===== src/rtl/sky130_fd_io__xres_rst_seq_pkg.sv =====
// Shared types and constants for the XRES reset conditioner.
//   xres_seq_state_t : sequencer states
//   DEF_*            : default parameter values
//   cnt_width()      : bits needed to hold values 0..max_val
package sky130_fd_io__xres_rst_seq_pkg;

   typedef enum logic [1:0] {
      XS_ASSERT  = 2'd0,
      XS_RELEASE = 2'd1,
      XS_RUN     = 2'd2
   } xres_seq_state_t;

   localparam int unsigned DEF_SYNC_STAGES = 2;
   localparam int unsigned DEF_FILT_CYCLES = 16;
   localparam int unsigned DEF_N_DOMAINS   = 3;
   localparam int unsigned DEF_STEP_CYCLES = 4;

   // Width of a counter that must represent 0..max_val; never narrower than 1 bit.
   function automatic int unsigned cnt_width(input int unsigned max_val);
      int unsigned w;
      w = $clog2(max_val + 1);
      return (w < 1) ? 1 : w;
   endfunction

endpackage


===== src/rtl/sky130_fd_io__xres_rst_seq_if.sv =====
// Pad-side / reset-side signal bundle of the XRES reset conditioner.
//   XRES_H_N   : pad reset request, active low, asynchronous to the core clock
//   RST_N_OUT  : per-domain active-low resets, bit 0 released first
//   FILT_OUT   : debounced, synchronized XRES_H_N level
//   XRES_EVENT : one-cycle pulse when a filtered assertion is accepted
//   BUSY       : high while any domain is held or being released
// master = the pad/controller side, slave = the conditioner.
interface sky130_fd_io__xres_rst_seq_if
   import sky130_fd_io__xres_rst_seq_pkg::*;
#(
   parameter int unsigned N_DOMAINS = DEF_N_DOMAINS
);
   logic                 XRES_H_N;
   logic [N_DOMAINS-1:0] RST_N_OUT;
   logic                 FILT_OUT;
   logic                 XRES_EVENT;
   logic                 BUSY;

   modport master (
      output XRES_H_N,
      input  RST_N_OUT, FILT_OUT, XRES_EVENT, BUSY
   );

   modport slave (
      input  XRES_H_N,
      output RST_N_OUT, FILT_OUT, XRES_EVENT, BUSY
   );
endinterface


===== src/rtl/sky130_fd_io__xres_sync.sv =====
// Multi-flop synchronizer for pad-facing asynchronous inputs.
//   clk     : destination clock
//   rst     : asynchronous active-high reset, chain clears to 0
//   async_i : asynchronous input; anything but a clean 1 is taken as 0
//   sync_o  : synchronized level, SYNC_STAGES-1 edges after first capture
module sky130_fd_io__xres_sync #(
   parameter int unsigned SYNC_STAGES = 2
) (
   input  logic clk,
   input  logic rst,
   input  logic async_i,
   output logic sync_o
);

   logic [SYNC_STAGES-1:0] chain_q;
   logic [SYNC_STAGES-1:0] chain_d;

   // An unpowered or floating pad (X/Z) must read as a reset request.
   always_comb begin
      chain_d = {chain_q[SYNC_STAGES-2:0], (async_i === 1'b1)};
   end

   always_ff @(posedge clk or posedge rst) begin
      if (rst) chain_q <= '0;
      else     chain_q <= chain_d;
   end

   assign sync_o = chain_q[SYNC_STAGES-1];

endmodule


===== src/rtl/sky130_fd_io__xres_rst_seq.sv =====
// XRES reset conditioner: synchronizes and debounces the pad reset, then
// releases N_DOMAINS active-low core resets one at a time.
//   CLK     : sole clock
//   RESET   : asynchronous active-high power-on reset
//   xres_if : slave side of the pad/reset bundle (XRES_H_N in;
//             RST_N_OUT, FILT_OUT, XRES_EVENT, BUSY out, all registered)
module sky130_fd_io__xres_rst_seq
   import sky130_fd_io__xres_rst_seq_pkg::*;
#(
   parameter int unsigned SYNC_STAGES = DEF_SYNC_STAGES,
   parameter int unsigned FILT_CYCLES = DEF_FILT_CYCLES,
   parameter int unsigned N_DOMAINS   = DEF_N_DOMAINS,
   parameter int unsigned STEP_CYCLES = DEF_STEP_CYCLES
) (
   input logic                          CLK,
   input logic                          RESET,
   sky130_fd_io__xres_rst_seq_if.slave  xres_if
);

   localparam int unsigned CNT_W  = cnt_width(FILT_CYCLES);
   localparam int unsigned STEP_W = cnt_width(STEP_CYCLES);
   localparam int unsigned IDX_W  = cnt_width(N_DOMAINS);

   localparam logic [CNT_W-1:0]  CNT_LAST  = CNT_W'(FILT_CYCLES - 1);
   localparam logic [STEP_W-1:0] STEP_LAST = STEP_W'(STEP_CYCLES - 1);
   localparam logic [IDX_W-1:0]  IDX_LAST  = IDX_W'(N_DOMAINS - 1);

   logic                 sync_out;
   logic [CNT_W-1:0]     cnt_q, cnt_d;
   logic                 filt_q, filt_d;
   xres_seq_state_t      state_q, state_d;
   logic [STEP_W-1:0]    step_q, step_d;
   logic [IDX_W-1:0]     idx_q, idx_d;
   logic [N_DOMAINS-1:0] rst_n_q, rst_n_d;
   logic                 evt_q, evt_d;
   logic                 busy_q, busy_d;

   sky130_fd_io__xres_sync #(
      .SYNC_STAGES (SYNC_STAGES)
   ) u_sync (
      .clk     (CLK),
      .rst     (RESET),
      .async_i (xres_if.XRES_H_N),
      .sync_o  (sync_out)
   );

   // Debounce: the filtered level flips only after FILT_CYCLES consecutive mismatches.
   always_comb begin
      cnt_d  = '0;
      filt_d = filt_q;
      if (sync_out != filt_q) begin
         if (cnt_q == CNT_LAST) filt_d = ~filt_q;
         else                   cnt_d  = cnt_q + CNT_W'(1);
      end
   end

   // Sequencer. Release starts on the same edge FILT_OUT rises (filt_d) so that
   // domain i comes out STEP_CYCLES*(i+1) edges later; assertion reacts to the
   // registered level, one edge after FILT_OUT falls.
   always_comb begin
      state_d = state_q;
      step_d  = step_q;
      idx_d   = idx_q;
      rst_n_d = rst_n_q;
      evt_d   = 1'b0;
      unique case (state_q)
         XS_ASSERT: begin
            rst_n_d = '0;
            step_d  = '0;
            idx_d   = '0;
            if (filt_d) state_d = XS_RELEASE;
         end
         XS_RELEASE: begin
            if (!filt_q) begin
               state_d = XS_ASSERT;
               rst_n_d = '0;
               step_d  = '0;
               idx_d   = '0;
               evt_d   = 1'b1;
            end else if (step_q == STEP_LAST) begin
               step_d  = '0;
               rst_n_d = rst_n_q | (N_DOMAINS'(1) << idx_q);
               idx_d   = idx_q + IDX_W'(1);
               if (idx_q == IDX_LAST) state_d = XS_RUN;
            end else begin
               step_d = step_q + STEP_W'(1);
            end
         end
         XS_RUN: begin
            rst_n_d = '1;
            if (!filt_q) begin
               state_d = XS_ASSERT;
               rst_n_d = '0;
               step_d  = '0;
               idx_d   = '0;
               evt_d   = 1'b1;
            end
         end
         default: begin
            state_d = XS_ASSERT;
            rst_n_d = '0;
         end
      endcase
      busy_d = (state_d != XS_RUN);
   end

   always_ff @(posedge CLK or posedge RESET) begin
      if (RESET) begin
         cnt_q   <= '0;
         filt_q  <= 1'b0;
         state_q <= XS_ASSERT;
         step_q  <= '0;
         idx_q   <= '0;
         rst_n_q <= '0;
         evt_q   <= 1'b0;
         busy_q  <= 1'b1;
      end else begin
         cnt_q   <= cnt_d;
         filt_q  <= filt_d;
         state_q <= state_d;
         step_q  <= step_d;
         idx_q   <= idx_d;
         rst_n_q <= rst_n_d;
         evt_q   <= evt_d;
         busy_q  <= busy_d;
      end
   end

   assign xres_if.RST_N_OUT  = rst_n_q;
   assign xres_if.FILT_OUT   = filt_q;
   assign xres_if.XRES_EVENT = evt_q;
   assign xres_if.BUSY       = busy_q;

endmodule


===== src/flat_wrapper.sv =====
// flat-port wrapper written by rule: the top's interface ports become plain ports
module sky130_fd_io__xres_rst_seq_flat import sky130_fd_io__xres_rst_seq_pkg::*;
#(
   parameter int unsigned SYNC_STAGES = DEF_SYNC_STAGES,
   parameter int unsigned FILT_CYCLES = DEF_FILT_CYCLES,
   parameter int unsigned N_DOMAINS   = DEF_N_DOMAINS,
   parameter int unsigned STEP_CYCLES = DEF_STEP_CYCLES
)
  (CLK, RESET, xres_if_XRES_H_N, xres_if_RST_N_OUT, xres_if_FILT_OUT, xres_if_XRES_EVENT, xres_if_BUSY);
  sky130_fd_io__xres_rst_seq_if #(.N_DOMAINS(N_DOMAINS)) xres_if_i ();
  input logic CLK;
  input logic RESET;
  input wire logic [$bits(xres_if_i.XRES_H_N)-1:0] xres_if_XRES_H_N;
  output wire logic [$bits(xres_if_i.RST_N_OUT)-1:0] xres_if_RST_N_OUT;
  output wire logic [$bits(xres_if_i.FILT_OUT)-1:0] xres_if_FILT_OUT;
  output wire logic [$bits(xres_if_i.XRES_EVENT)-1:0] xres_if_XRES_EVENT;
  output wire logic [$bits(xres_if_i.BUSY)-1:0] xres_if_BUSY;
  assign xres_if_i.XRES_H_N = xres_if_XRES_H_N;
  assign xres_if_RST_N_OUT = xres_if_i.RST_N_OUT;
  assign xres_if_FILT_OUT = xres_if_i.FILT_OUT;
  assign xres_if_XRES_EVENT = xres_if_i.XRES_EVENT;
  assign xres_if_BUSY = xres_if_i.BUSY;
  sky130_fd_io__xres_rst_seq #(.SYNC_STAGES(SYNC_STAGES), .FILT_CYCLES(FILT_CYCLES), .N_DOMAINS(N_DOMAINS), .STEP_CYCLES(STEP_CYCLES)) u_core (.CLK(CLK), .RESET(RESET), .xres_if(xres_if_i));
endmodule

===== config.mk =====
export PLATFORM = ihp-sg13g2
export DESIGN_NAME = sky130_fd_io__xres_rst_seq_flat
export DESIGN_NICKNAME = d
export VERILOG_FILES = /design/src/rtl/sky130_fd_io__xres_rst_seq_pkg.sv /design/src/rtl/sky130_fd_io__xres_rst_seq_if.sv /design/src/rtl/sky130_fd_io__xres_sync.sv /design/src/rtl/sky130_fd_io__xres_rst_seq.sv /design/src/flat_wrapper.sv
export SDC_FILE = /design/constraint.sdc
export NUM_CORES = 1
export LEC_CHECK = 0
export BUFFER_PORTS_ARGS = -buffer_cell sg13g2_buf_4
export CORE_AREA = 18 18 81 84
export DETAILED_ROUTE_END_ITERATION = 16
export DIE_AREA = 0 0 99 102
export PLACE_DENSITY_LB_ADDON = 0.12
export SYNTH_ARGS = -nofsm -noshare
export SYNTH_HDL_FRONTEND = slang
export SYNTH_HIERARCHICAL = 1
export SYNTH_SLANG_ARGS = --single-unit

===== constraint.sdc =====
create_clock -name CLK -period 2.5 [get_ports CLK]
set_clock_uncertainty 0.2 [all_clocks]
set_input_delay 0.25 -clock CLK [delete_from_list [all_inputs] [get_ports CLK]]
set_output_delay 0.25 -clock CLK [all_outputs]
set_load 0.1 [all_outputs]

**Word-level counts from Yosys, hierarchy flattened**

Index checks and enable logic that the tools add are counted.

- Register bits: 20
- Output and inout port bits: 6
- Bits of input ports: 3
- Word-level logic and storage cells: 54

- Shifts and indexed selects: 1
- Equal/unequal tests: 10
- Reductions and logical operators: 5
- $add $sub $neg: 3
- Bitwise logic cells: 2
- Mux-type cells: 24

Operators by type and width:

| operator | number |
|---|---|
| 3-bit 2-to-1 mux | 6 |
| 2-bit 2-to-1 mux | 8 |
| 2-bit one-hot mux with 3 select lines | 2 |
| 5-bit 2-to-1 mux | 2 |
| 3-bit one-hot mux with 3 select lines | 1 |
| 3-bit one-hot mux with 2 select lines | 1 |
| 5-bit by 1-bit adder with 5-bit output (second input constant) | 1 |
| 5-bit by 4-bit == test with 1-bit output (second input constant) | 1 |
| 2-bit == test (second input constant) | 2 |
| 1-bit 2-to-1 mux | 4 |
| 2-bit != test (second input constant) | 2 |
| 3-bit by 1-bit adder with 3-bit output (second input constant) | 1 |
| 3-bit by 2-bit == test with 1-bit output (second input constant) | 1 |
| 3-bit != test (second input constant) | 1 |
| 3-bit bitwise OR | 1 |
| 3-bit AND reduction | 1 |
| 3-bit nonzero test | 1 |
| 1-bit by 2-bit << shifter with 3-bit output (first input constant) | 1 |
| 2-bit by 1-bit adder with 2-bit output (second input constant) | 1 |
| 2-bit by 1-bit == test with 1-bit output (second input constant) | 1 |
| 2-bit logical NOT | 1 |
| 2-bit AND reduction | 1 |
| 2-bit OR reduction | 1 |
| 1-bit case equality test (second input constant) | 1 |
| other kinds (2) | 2 |

**Logic depth before layout (Yosys ltp)**

Gate-level depths: netlist of the first run.

- Word-level depth: 6
- Mapped depth: 5
- Depth with buffers taken out: 4

**Hierarchy**

The synthesis of the first run kept the hierarchy.

By module, submodules not included:

| module | instances | area each (µm²) | cells an instance | sequential area each (µm²) |
|---|---|---|---|---|
| sky130_fd_io__xres_rst_seq | 1 | 1567.6 | 93 | 881.8 |
| sky130_fd_io__xres_sync | 1 | 105.2 | 3 | 98.0 |

**Worst setup path after synthesis of the first run**

OpenSTA, ideal clock, no wires.

- Path type: register -> register
- From: reg u_core.filt_q (netlist: u_core/xres_if.FILT_OUT)
- To: reg u_core.idx_q[0]
- Stages on the path, launching flop included: 6
- Period minus slack after synthesis: 1291 ps
- Data required time: 2173 ps
- Library setup time: 127 ps
- Setup slack: 1209 ps
- Arrival: 964 ps
- Buffers on the path: 1
- Path through: dfrbpq_1 -> buf_2 -> nand2_1 -> nor4_1 -> a21oi_1 -> o21ai_1

- Longest elaborated chain between the ends: 2
- Elaborated cells between the ends (all ways): 5
- Those cells by class: eq/ne (2); mux (2); reduce/logical (1)

Ends and longest elaborated chain:

| element | line | RTL |
|---|---|---|
| from (decl) | sky130_fd_io__xres_rst_seq.sv:30 | `logic filt_q, filt_d;` |
| from (signal assigned) | sky130_fd_io__xres_rst_seq.sv:119 | `filt_q <= filt_d;` |
| 3-bit != test (no line), or another cell as far along | n/a |  |
| 3-bit AND reduction (no line) / 2-bit one-hot mux with 3 select lines (equally long branches) | n/a |  |
| to (signal assigned) | sky130_fd_io__xres_rst_seq.sv:122 | `idx_q <= idx_d;` |
| to (decl) | sky130_fd_io__xres_rst_seq.sv:33 | `logic [IDX_W-1:0] idx_q, idx_d;` |

Several ways; a longest one is shown, not always the timed one.
A chain may end at the register's enable or synchronous reset.

**Final worst setup path of the first run**

- From: reg u_core.step_q[0]
- To: reg u_core.rst_n_q[0] (netlist: u_core/xres_if.RST_N_OUT[0])

- Longest elaborated chain between the ends: 2

Ends and longest elaborated chain:

| element | line | RTL |
|---|---|---|
| from (decl) | sky130_fd_io__xres_rst_seq.sv:32 | `logic [STEP_W-1:0] step_q, step_d;` |
| from (signal assigned) | sky130_fd_io__xres_rst_seq.sv:121 | `step_q <= step_d;` |
| 3-bit by 2-bit == test with 1-bit output | sky130_fd_io__xres_rst_seq.sv:80 | `end else if (step_q == STEP_LAST) begin` |
| 3-bit != test (no line) | n/a |  |
| to (signal assigned) | sky130_fd_io__xres_rst_seq.sv:123 | `rst_n_q <= rst_n_d;` |
| to (decl) | sky130_fd_io__xres_rst_seq.sv:34 | `logic [N_DOMAINS-1:0] rst_n_q, rst_n_d;` |

No other way between the ends.

==> results of run 1 <==
-- path summary, 6_finish.rpt --
| check | start | to | cells after the start |
|---|---|---|---|
| max | u_core/step_q[0] | u_core/xres_if.RST_N_OUT[0] | 4 |
| min | u_core/u_sync/chain_q[0] | u_core/u_sync/chain_q[1] | 0 |
| max reg2reg | u_core/step_q[0] | u_core/xres_if.RST_N_OUT[0] | 4 |
| min reg2reg | u_core/u_sync/chain_q[0] | u_core/u_sync/chain_q[1] | 0 |
| max in group asynchronous | RESET | u_core/cnt_q[3] | 4 |
| min in group asynchronous | RESET | u_core/u_sync/chain_q[1] | 2 |
-- kinds of logic after synthesis --
kind of cell	Yosys count	synth area share (%)
buf+inv	12	5.86
compound gates	17	9.44
flops	20	58.6
xor+xnor	4	3.47
simple gates	43	22.7
-- metal layers --
| metal | wire length, µm | GRT usage (%) |
|---|---|---|
| Metal5 | 0 | 0 |
| Metal4 | 0 | 0 |
| Metal2 | 1430 | 10.4 |
| Metal3 | 951 | 5.39 |
-- per-stage QoR --
stage / total power, mW / worst slack [ns] / cell area (µm²)
after floorplan: 0.451 / 1.21 / 1670
after global placement: 0.456 / 1.24 / 1780
after detailed placement: 0.456 / 1.24 / 1780
after CTS: 0.557 / 1.30 / 1840
after global routing: 0.571 / 1.18 / 1840
final: 0.553 / 1.31 / 1840
-- worst max-delay path, cell delays in order (launching register included) --
cell	delay [ns]
dfrbpq_1	0.24
nand3b_1	0.28
nor2_1	0.16
a21oi_1	0.11
o21ai_1	0.08
-- placed cells by master (no fill, tap or decap), types with 2 or more instances in the layout --
| cell | netlist | layout |
|---|---|---|
| xor2_1 | 2 | 2 |
| dfrbpq_1 | 20 | 20 |
| buf_2 | 1 | 5 |
| xnor2_1 | 2 | 2 |
| buf_1 | 0 | 5 |
| buf_4 | 1 | 8 |
| nor4_1 | 3 | 3 |
| nor3_1 | 3 | 3 |
| a21oi_1 | 5 | 5 |
| and2_1 | 4 | 4 |
| nor2b_1 | 2 | 2 |
| nand3_1 | 2 | 2 |
| inv_1 | 8 | 8 |
| nand2_1 | 9 | 9 |
| nor2_1 | 12 | 12 |
| o21ai_1 | 11 | 11 |
-- cell type report --
cell class	instances	area, µm²
timing repair buffer	14	169
clock buffer	5	45.4
sequential	20	980
fill	251	2170
inverter	9	50.8
multi-input combinational	64	595
-- state kept, by name, indices dropped and copies added, names as in the netlist --
register / count
u_core/xres_if.BUSY: 1
u_core/xres_if.FILT_OUT: 1
u_core/cnt_q: 5
u_core/xres_if.XRES_EVENT: 1
u_core/step_q: 3
u_core/u_sync/chain_q: 2
u_core/idx_q: 2
u_core/xres_if.RST_N_OUT: 3
u_core/state_q: 2
-- Yosys cell counts --
| cell | instances | area, µm² |
|---|---|---|
| xor2_1 | 2 | 29.0 |
| nor3_2 | 1 | 16.3 |
| o21ai_1 | 11 | 99.8 |
| or2_1 | 1 | 9.07 |
| nor4_1 | 3 | 32.7 |
| nand2_1 | 9 | 65.3 |
| nand4_1 | 1 | 10.9 |
| nor2b_2 | 1 | 12.7 |
| nor3_1 | 3 | 27.2 |
| nand3b_1 | 1 | 12.7 |
| nand2b_1 | 1 | 9.07 |
| nand3_1 | 2 | 18.1 |
| a21o_1 | 1 | 12.7 |
| and3_1 | 1 | 12.7 |
| nor2b_1 | 2 | 18.1 |
| inv_1 | 8 | 43.5 |
| buf_8 | 1 | 23.6 |
| xnor2_1 | 2 | 29.0 |
| buf_4 | 1 | 14.5 |
| nor2_1 | 12 | 87.1 |
| nor2_2 | 1 | 10.9 |
| inv_2 | 1 | 7.26 |
| and2_1 | 4 | 36.3 |
| buf_2 | 1 | 9.07 |
| a21oi_1 | 5 | 45.4 |
| dfrbpq_1 | 20 | 980 |
-- power by group --
| part | internal, mW | switching [mW] |
|---|---|---|
| clock | 0.0397 | 0.0634 |
| sequential | 0.435 | 0.00335 |
| combinational | 0.00538 | 0.00657 |
| total | 0.480 | 0.0733 |
-- what timing repair did --
item                                   in CTS  in global routing
endpoints found under the hold margin       1                  0
gates resized for setup                     0                  0
setup buffers                               0                  0
hold buffers                                1                  0
==> summary.md, run 1 <==
| Metric | Value |
|---|---|
| Clock transition at the registers of the reported paths | `approximately 0.050 ns` |
| Vias in the first global route | `between 600 and 700` |
| Clk Latency, worst-skew pair | `between 0.15 and 0.2 ns` |
| CP max FO | `7` |
| CTS buffer count | `5` |
| CTS tree | `done` |
| Detailed-route DRC error count | `0` |
| Maximum clock frequency | `~0.84 GHz` |
| Status | `complete, no violations` |
| Final std cells w/o fill | `about 110` |
| Total number of vias | `approximately 650` |
| Area Growth Syn to Fin | `9.98%` |
| Global-route usage over all layers | `~3.8%` |
| Initial antenna violation count | `0` |
| Final wirelength | `about 2400 µm` |
| Syn avg cell area | `17.4 µm²` |
| Leak | `around 140 nW` |
| CP endpoint kind | `flip-flop` |
| Setup TNS | `0 ns` |
| Dpl hpwl | `~1800 µm` |
| Via density | `a little under 6` |
| H-tree depth | `2` |
| Post-DRT Antenna Nets | `0` |
| Hold slack | `about 0.0015 ns` |
| Ant. Diodes | `0` |
| Synth unique cells | `26` |
| R2R setup slack | `about 1.3 ns` |
| Post-synthesis net count | `99` |
| # setup viols final | `0` |
| Layout cell share with drive strength beyond 1 | `~15%` |
| Nets | `around 120` |
| Mean routed wirelength per cell | `~21 µm` |
| Max-fanout violation count | `0` |
| Core ar. | `around 0.0040 mm²` |
| Grt ovf | `0` |
| Max-cap violations | `0` |
| Die ar. | `0.0101 mm²` |
| Longest Clk Path Bufs | `2` |
| Initial core utilization | `41.7%` |
| First-pass GRT wire length | `a little over 4000 µm` |
| Die W | `around 100 µm` |
| Well-tap cell count | `0` |
| Final design utilization | `around 46%` |
| Router iterations before antenna repair | `2` |
| Largest net degree at the start of global routing | `9` |
| Row count | `17` |
| Crit path DAT | `~1.1 ns` |
| Die Ht | `between 100 and 150 µm` |
| Final Critical Period | `approximately 1.2 ns` |
| Hold Path Class | `flip-flop to flip-flop` |
| Placer Congestion | `about 0.45` |
| DP Cell Count | `~110` |
| 1st-iter DRT viols | `between 50 and 60` |
| Worst setup path class | `flip-flop to flip-flop` |
| Cell area after synthesis | `0.00167 mm²` |
| Top Ports | `9` |
| Synthesized flop and latch total | `20` |
| Warnings from Yosys | `5` |
| Fin crit share | `between 40 and 50%` |
| Worst Tran Pin Value | `approximately 0.28 ns` |
| PwrDens | `301 mW/mm²` |
| I/O Buffers | `8` |
| Post-Synthesis Cells | `96` |
| Clock Sinks | `20` |
| Sequential fraction of the synthesis area | `roughly three fifths` |
| Slew Limit Fails | `0` |
| Clk Tree Root Cell | `buf_2` |
| Worst Path Required | `around 2.4 ns` |
| Slew HR | `between 80% and 90%` |
| Final Hold Fails | `0` |
| CP startpoint kind | `flip-flop` |
| RSZ-0062 raised after global routing | `no` |
| Maximum VDD drop | `2.04 mV` |
(Power assumes the default switching activity.)
==> inputs of run 2 (changes only) <==
==> constraint.sdc (replaced) <==
create_clock -name CLK -period 1.09 [get_ports CLK]
set_clock_uncertainty 0.2 [all_clocks]
set_input_delay 0.109 -clock CLK [delete_from_list [all_inputs] [get_ports CLK]]
set_output_delay 0.109 -clock CLK [all_outputs]
set_load 0.1 [all_outputs]
==> run 2 against run 1 <==
Compared with the run above:
- clock power rose to 2.7 times the previous value
- final cell count grew 8.9%
- register-to-register slack worse by 1.2 ns
- global-route usage increased by 0.052 points
- utilization grew 2.7 points
==> summary.md, run 2 (same netlist as run 1, synthesis figures left out) <==
| Metric | Value |
|---|---|
| Status | `complete, no violations` |
| PwrDens | `between 600 and 700 mW/mm²` |
| Worst reg2reg path depth | `5` |
| Die W | `between 90 and 100 µm` |
| I/O Buffers | `8` |
| Leak | `around 140 nW` |
| First-pass GRT wire length | `between 4000 and 5000 µm` |
| Total number of vias | `roughly 690` |
| Initial core utilization | `a little over two fifths` |
| Initial antenna violation count | `0` |
| Maximum VDD drop | `roughly 3.7 mV` |
| Post-DRT Antenna Nets | `0` |
| Multi-input logic area | `slightly above 600 µm²` |
| Nets | `~120` |
| RSZ-0062 raised after global routing | `yes` |
| Via density | `between 5 and 6` |
| Area Growth Syn to Fin | `16.4%` |
| CTS buffer count | `5` |
| Longest Clk Path Bufs | `2` |
| Final worst slack | `between 0.06 and 0.07 ns` |
| CP startpoint kind | `flip-flop` |
| Detailed-route DRC error count | `0` |
| CTS tree | `done` |
| Clk Latency, worst-skew pair | `~0.19 ns` |
| Setup TNS | `0 ns` |
| Slew Limit Fails | `0` |
| Worst r2r dst | `u_core/state_q[0]` |
| Filler Cells Inserted | `approximately 240` |
| Vias in the first global route | `about 750` |
| Most flops, register | `u_core/cnt_q` |
| Crit path DAT | `around 0.91 ns` |
| CP max FO | `7` |
| Final std cells w/o fill | `roughly 120` |
| Ant. Diodes | `0` |
| CP Capture Point | `u_core/state_q[0]` |
| Die ar. | `between 0.01 and 0.015 mm²` |
| Max-cap violations | `0` |
| Placer Congestion | `0.470` |
| Global-route usage over all layers | `between 3 and 4%` |
| Final Critical Period | `between 1 and 1.5 ns` |
| Row count | `17` |
| R2R setup slack | `around 0.067 ns` |
| Placement Setup Slack | `between 0.06 and 0.07 ns` |
| Worst setup path class | `flip-flop to flip-flop` |
| Commonest non-fill, non-tap cell in the layout | `dfrbpq_1` |
| # setup viols final | `0` |
| DP Area | `between 0.0015 and 0.002 mm²` |
| Top Ports | `9` |
| Mean routed wirelength per cell | `roughly 19 µm` |
| Grt ovf | `0` |
| Final Hold Fails | `0` |
| Hold Path Class | `flip-flop to flip-flop` |
| Worst reg2reg startpoint | `u_core/step_q[1]` |
| Slew HR | `between 90 and 100%` |
| Leading cell types in the layout, fill and taps excluded | `dfrbpq_1 (15), nor2_1 (12), buf_1 (11), o21ai_1 (11), nand2_1 (9)` |
| Design area | `around 0.0019 mm²` |
| CP endpoint kind | `flip-flop` |
| Launch point of the worst path | `u_core/step_q[1]` |
| 1st-iter DRT viols | `10` |
| Clock transition at the registers of the reported paths | `about 0.060 ns` |
| Core ar. | `about 0.0040 mm²` |
| H-tree depth | `2` |
| Well-tap cell count | `0` |
| Clock Sinks | `20` |
| Worst Path Required | `roughly 0.97 ns` |
| Largest net degree at the start of global routing | `9` |
| Final wirelength | `2310 µm` |
| Dpl hpwl | `approximately 1700 µm` |
| Router iterations before antenna repair | `4` |
| Worst Tran Pin Value | `~0.19 ns` |
| Clk Tree Root Cell | `buf_2` |
| Fin crit share | `between 90% and 100%` |
| Layout cell share with drive strength beyond 1 | `21.3%` |
| DP Cell Count | `112` |
| Max-fanout violation count | `0` |
| FF/Latch Area | `about 990 µm²` |
| Maximum clock frequency | `roughly 0.98 GHz` |
| Die Ht | `102 µm` |
| Max reg flops | `5` |
run 2: changes by cell type in the layout (fill, tap and decap cells not counted):
cell,change
buf_1,+6
nor4_2,+1
dlygate4sd3_1,+1
buf_2,+3
dfrbpq_1,-5
dfrbpq_2,+5
nor4_1,-1
run 2: metrics by stage:
step	hold WS (ns)	power (mW)	util [%]
after floorplan	-0.0588	1.04	-
after global placement	-0.0144	1.05	45.6
after detailed placement	-0.0117	1.05	45.6
after CTS	0.00431	1.33	48.1
after global routing	0.0144	1.37	48.6
final	0.00130	1.32	48.6
run 2: final cells by class:
cell class / instances / share of cell area [%]
Clock buffer: 8 / 3.45
Inverter: 9 / 2.61
Multi-Input combinational cell: 64 / 31.1
Sequential cell: 20 / 50.8
Timing Repair Buffer: 21 / 12.0
run 2: metal layers:
metal | vias up | wire length (µm) | GRT usage, %
Metal1 | 379 | - | -
Metal5 | - | 0 | 0
Metal3 | 8 | 1170 | 7.40
Metal2 | 304 | 1130 | 8.13
Metal4 | 0 | 15 | 0
run 2: worst max-delay path, cell delays in order, from the launching register on:
cell and delay, ns:
dfrbpq_2 0.21, nand3b_1 0.08, buf_2 0.13, nor3_1 0.12
nor4_1 0.07, or2_1 0.11
run 2: power breakdown:
part / switching [mW] / internal [mW]
sequential: 0.00452 / 0.998
clock: 0.156 / 0.122
combinational: 0.0192 / 0.0169
run 2: how the worst min path moves through the flow:
stage / startpoint / end / slack (ns) / cells past startpoint
floorplan: xres_if_XRES_H_N / u_core/u_sync/chain_q[0] / -0.06 / 0
global placement: u_core/u_sync/chain_q[0] / u_core/u_sync/chain_q[1] / -0.01 / 0
detailed placement: u_core/u_sync/chain_q[0] / u_core/u_sync/chain_q[1] / -0.01 / 0
CTS: u_core/u_sync/chain_q[0] / u_core/u_sync/chain_q[1] / 0.004 / 0
global route: u_core/u_sync/chain_q[0] / u_core/u_sync/chain_q[1] / 0.01 / 0
finish: u_core/u_sync/chain_q[0] / u_core/u_sync/chain_q[1] / 0.001 / 0
run 2: repair_timing:
| action | 4_1_cts | 5_1_grt |
|---|---|---|
| gates resized for setup | 0 | 5 |
| setup endpoints to repair | 0 | 7 |
| endpoints found under the hold margin | 4 | 0 |
| setup buffers | 0 | 0 |
| hold buffers | 2 | 0 |
==> inputs of run 3 (changes only) <==
--- a/config.mk
+++ b/config.mk
@@ -9,7 +9,7 @@
 export CORE_AREA = 18 18 81 84
 export DETAILED_ROUTE_END_ITERATION = 16
 export DIE_AREA = 0 0 99 102
-export PLACE_DENSITY_LB_ADDON = 0.12
+export PLACE_DENSITY = 0.67
 export SYNTH_ARGS = -nofsm -noshare
 export SYNTH_HDL_FRONTEND = slang
 export SYNTH_HIERARCHICAL = 1
==> run 3 against run 2 <==
Compared with the run above:
- clock power hardly changed
- critical path depth stayed put
- utilization is 0.090 points higher
- hold slack better by 0.0036 ns
- flip-flop and latch count stayed put
- total power is 0.33% lower
- register-to-register slack worse by 0.04 ns
- combinational power is 13% lower
- sequential share of layout area is 0.19 points lower
- largest power group unchanged
- highest routed layer unchanged
==> summary.md, run 3 (same netlist as run 1, synthesis figures left out) <==
| Metric | Value |
|---|---|
| Metal4 WL | `around 36 µm` |
| Slowest cell delay on critical path | `0.21 ns` |
| Commonest non-fill, non-tap cell in the layout | `dfrbpq_1` |
| Longest Clk Path Bufs | `2` |
| Layout cell share with drive strength beyond 1 | `24.2%` |
| Leak | `~140 nW` |
| Slew HR | `92.0%` |
| Mean routed wirelength per cell | `19.2 µm` |
| Maximum clock frequency | `between 0.9 and 1 GHz` |
| Largest net degree at the start of global routing | `9` |
| PwrDens | `just under 700 mW/mm²` |
| Placer Congestion | `0.477` |
| Die ar. | `0.0101 mm²` |
| Vias in the first global route | `710` |
| CP cell instances | `nand3b_1, buf_2, nor3_1, nor4_2, or2_1` |
| Router iterations before antenna repair | `4` |
| I/O Buffers | `8` |
| Final Hold Fails | `0` |
| Final Critical Period | `between 1 and 1.5 ns` |
| Worst Path Required | `between 0.9 and 1 ns` |
| Worst r2r dst | `u_core/state_q[0]` |
| Worst hold endpoint | `u_core/u_sync/chain_q[1]` |
| Max reg flops | `5` |
| Max-fanout violation count | `0` |
| Core ar. | `0.00401 mm²` |
| Die Ht | `102 µm` |
| Initial antenna violation count | `0` |
| Area Growth Syn to Fin | `16.6%` |
| WL Metal3 | `about 1100 µm` |
| Total number of vias | `700` |
| Pint | `about 1.1 mW` |
| Well-tap cell count | `0` |
| Hold Path Class | `flip-flop to flip-flop` |
| CP startpoint kind | `flip-flop` |
| Psw | `between 150 and 200 µW` |
| Worst Hold Depth | `0` |
| Most flops, register | `u_core/cnt_q` |
| Global-route usage over all layers | `3.58%` |
| Detailed-route DRC error count | `0` |
| Combinational share of power | `between 2 and 2.5%` |
| # setup viols final | `0` |
| WP buf/inv | `1` |
| RSZ-0062 raised after global routing | `yes` |
| Top Ports | `9` |
| Initial core utilization | `41.7%` |
| Wl on Metal2 | `approximately 1200 µm` |
| Die W | `99 µm` |
| Leading cell types in the layout, fill and taps excluded | `dfrbpq_1 (16), o21ai_1 (11), nor2_1 (11)` |
| CTS buffer count | `5` |
| CTS tree | `done` |
| 1st-iter DRT viols | `39` |
| Clk Latency, worst-skew pair | `approximately 0.20 ns` |
| Worst setup path class | `flip-flop to flip-flop` |
| Clk Tree Root Cell | `buf_2` |
| Post-CTS Setup Inserts | `0` |
| Max-cap violations | `0` |
| Switching power as a share of total power | `13.5%` |
| Maximum VDD drop | `between 3 and 4 mV` |
| R2R setup slack | `between 0.03 and 0.04 ns` |
| CP max FO | `7` |
| Fin crit share | `between 90 and 100%` |
| Crit path DAT | `between 0.9 and 1 ns` |
| Slowest stage cell, crit path | `dfrbpq_2` |
| Slew Limit Fails | `0` |
| First-pass GRT wire length | `3810 µm` |
| Total power | `1.31 mW` |
| Final wirelength | `~2300 µm` |
| H-tree depth | `2` |
| Via density | `slightly below 6` |
| Post-DRT Antenna Nets | `0` |
| Nets | `around 120` |
| Worst reg2reg path depth | `5` |
| Top Family by Delay on Critical Path | `simple AND/OR/NAND/NOR gates` |
| Grt ovf | `0` |
| Clock transition at the registers of the reported paths | `approximately 0.060 ns` |
| Hold_sp | `u_core/u_sync/chain_q[0]` |
| Flop pwr share | `between 70 and 80%` |
| Hold slack | `0.00489 ns` |
| Clock Sinks | `20` |
| Worst reg2reg startpoint | `u_core/step_q[1]` |
| Clk pwr share | `21.1%` |
| Row count | `17` |
| Worst Tran Pin Value | `0.200 ns` |
| Dpl hpwl | `1700 µm` |
| Ant. Diodes | `0` |
| CP endpoint kind | `flip-flop` |
| Status | `complete, no violations` |
run 3: cell type report:
| class | instances | area [µm²] |
|---|---|---|
| Sequential cell | 20 | 987 |
| Inverter | 9 | 50.8 |
| Clock buffer | 8 | 67.1 |
| Fill cell | 242 | 2060 |
| Multi-Input combinational cell | 64 | 624 |
| Timing Repair Buffer | 19 | 221 |
run 3: worst register-to-register path: cells and delay by family, from the launching register on:
kind,cells,stage delay (ns)
simple gates,4,0.41
flops,1,0.21
buf+inv,1,0.13
run 3: worst max-delay path by stage:
stage,slack (ns),from,end,depth (start not counted)
6_report,0.03,u_core/step_q[1],u_core/state_q[0],5
5_1_grt,-0.03,u_core/state_q[0],u_core/idx_q[0],5
4_1_cts,0.01,u_core/state_q[0],u_core/idx_q[0],5
3_3_place_gp,0.06,u_core/state_q[0],u_core/idx_q[0],5
2_1_floorplan,0.02,u_core/xres_if.FILT_OUT,u_core/idx_q[0],5
3_5_place_dp,0.04,u_core/state_q[0],u_core/idx_q[0],5
run 3: through the flow:
step | util, % | instance area (µm²) | worst slack [ns] | setup TNS (ns) | std cells
after floorplan | - | 1690 | 0.0193 | 0 | 96
after global placement | 45.3 | 1820 | 0.0620 | 0 | 110
after detailed placement | 45.3 | 1820 | 0.0445 | 0 | 110
after CTS | 47.8 | 1920 | 0.00972 | 0 | 120
after global routing | 48.6 | 1950 | -0.0327 | -0.0983 | 120
final | 48.6 | 1950 | 0.0312 | 0 | 120
run 3: power groups by stage:
| stage | logic (mW) | clock network (mW) | registers [mW] |
|---|---|---|---|
| after floorplan | 0.0162 | 0 | 1.02 |
| after global placement | 0.0267 | 0 | 1.02 |
| after detailed placement | 0.0271 | 0 | 1.02 |
| after CTS | 0.0316 | 0.285 | 1.00 |
| after global routing | 0.0346 | 0.314 | 1.00 |
| final | 0.0314 | 0.276 | 1.00 |
run 3: repair_timing:
action | in CTS | in global routing
resized for setup | 0 | 7
hold endpoints to repair | 3 | 0
hold buffers | 2 | 0
setup endpoints to repair | 0 | 9
run 3: routing by layer:
layer   global-route usage, %  vias to the layer above  part of all wire [%]
Metal1                      -                      376                     -
Metal2                   8.42                      316                    52
Metal3                   6.02                        8                    47
Metal4                 0.0940                        0                   1.6
Metal5                      0                        -                     0
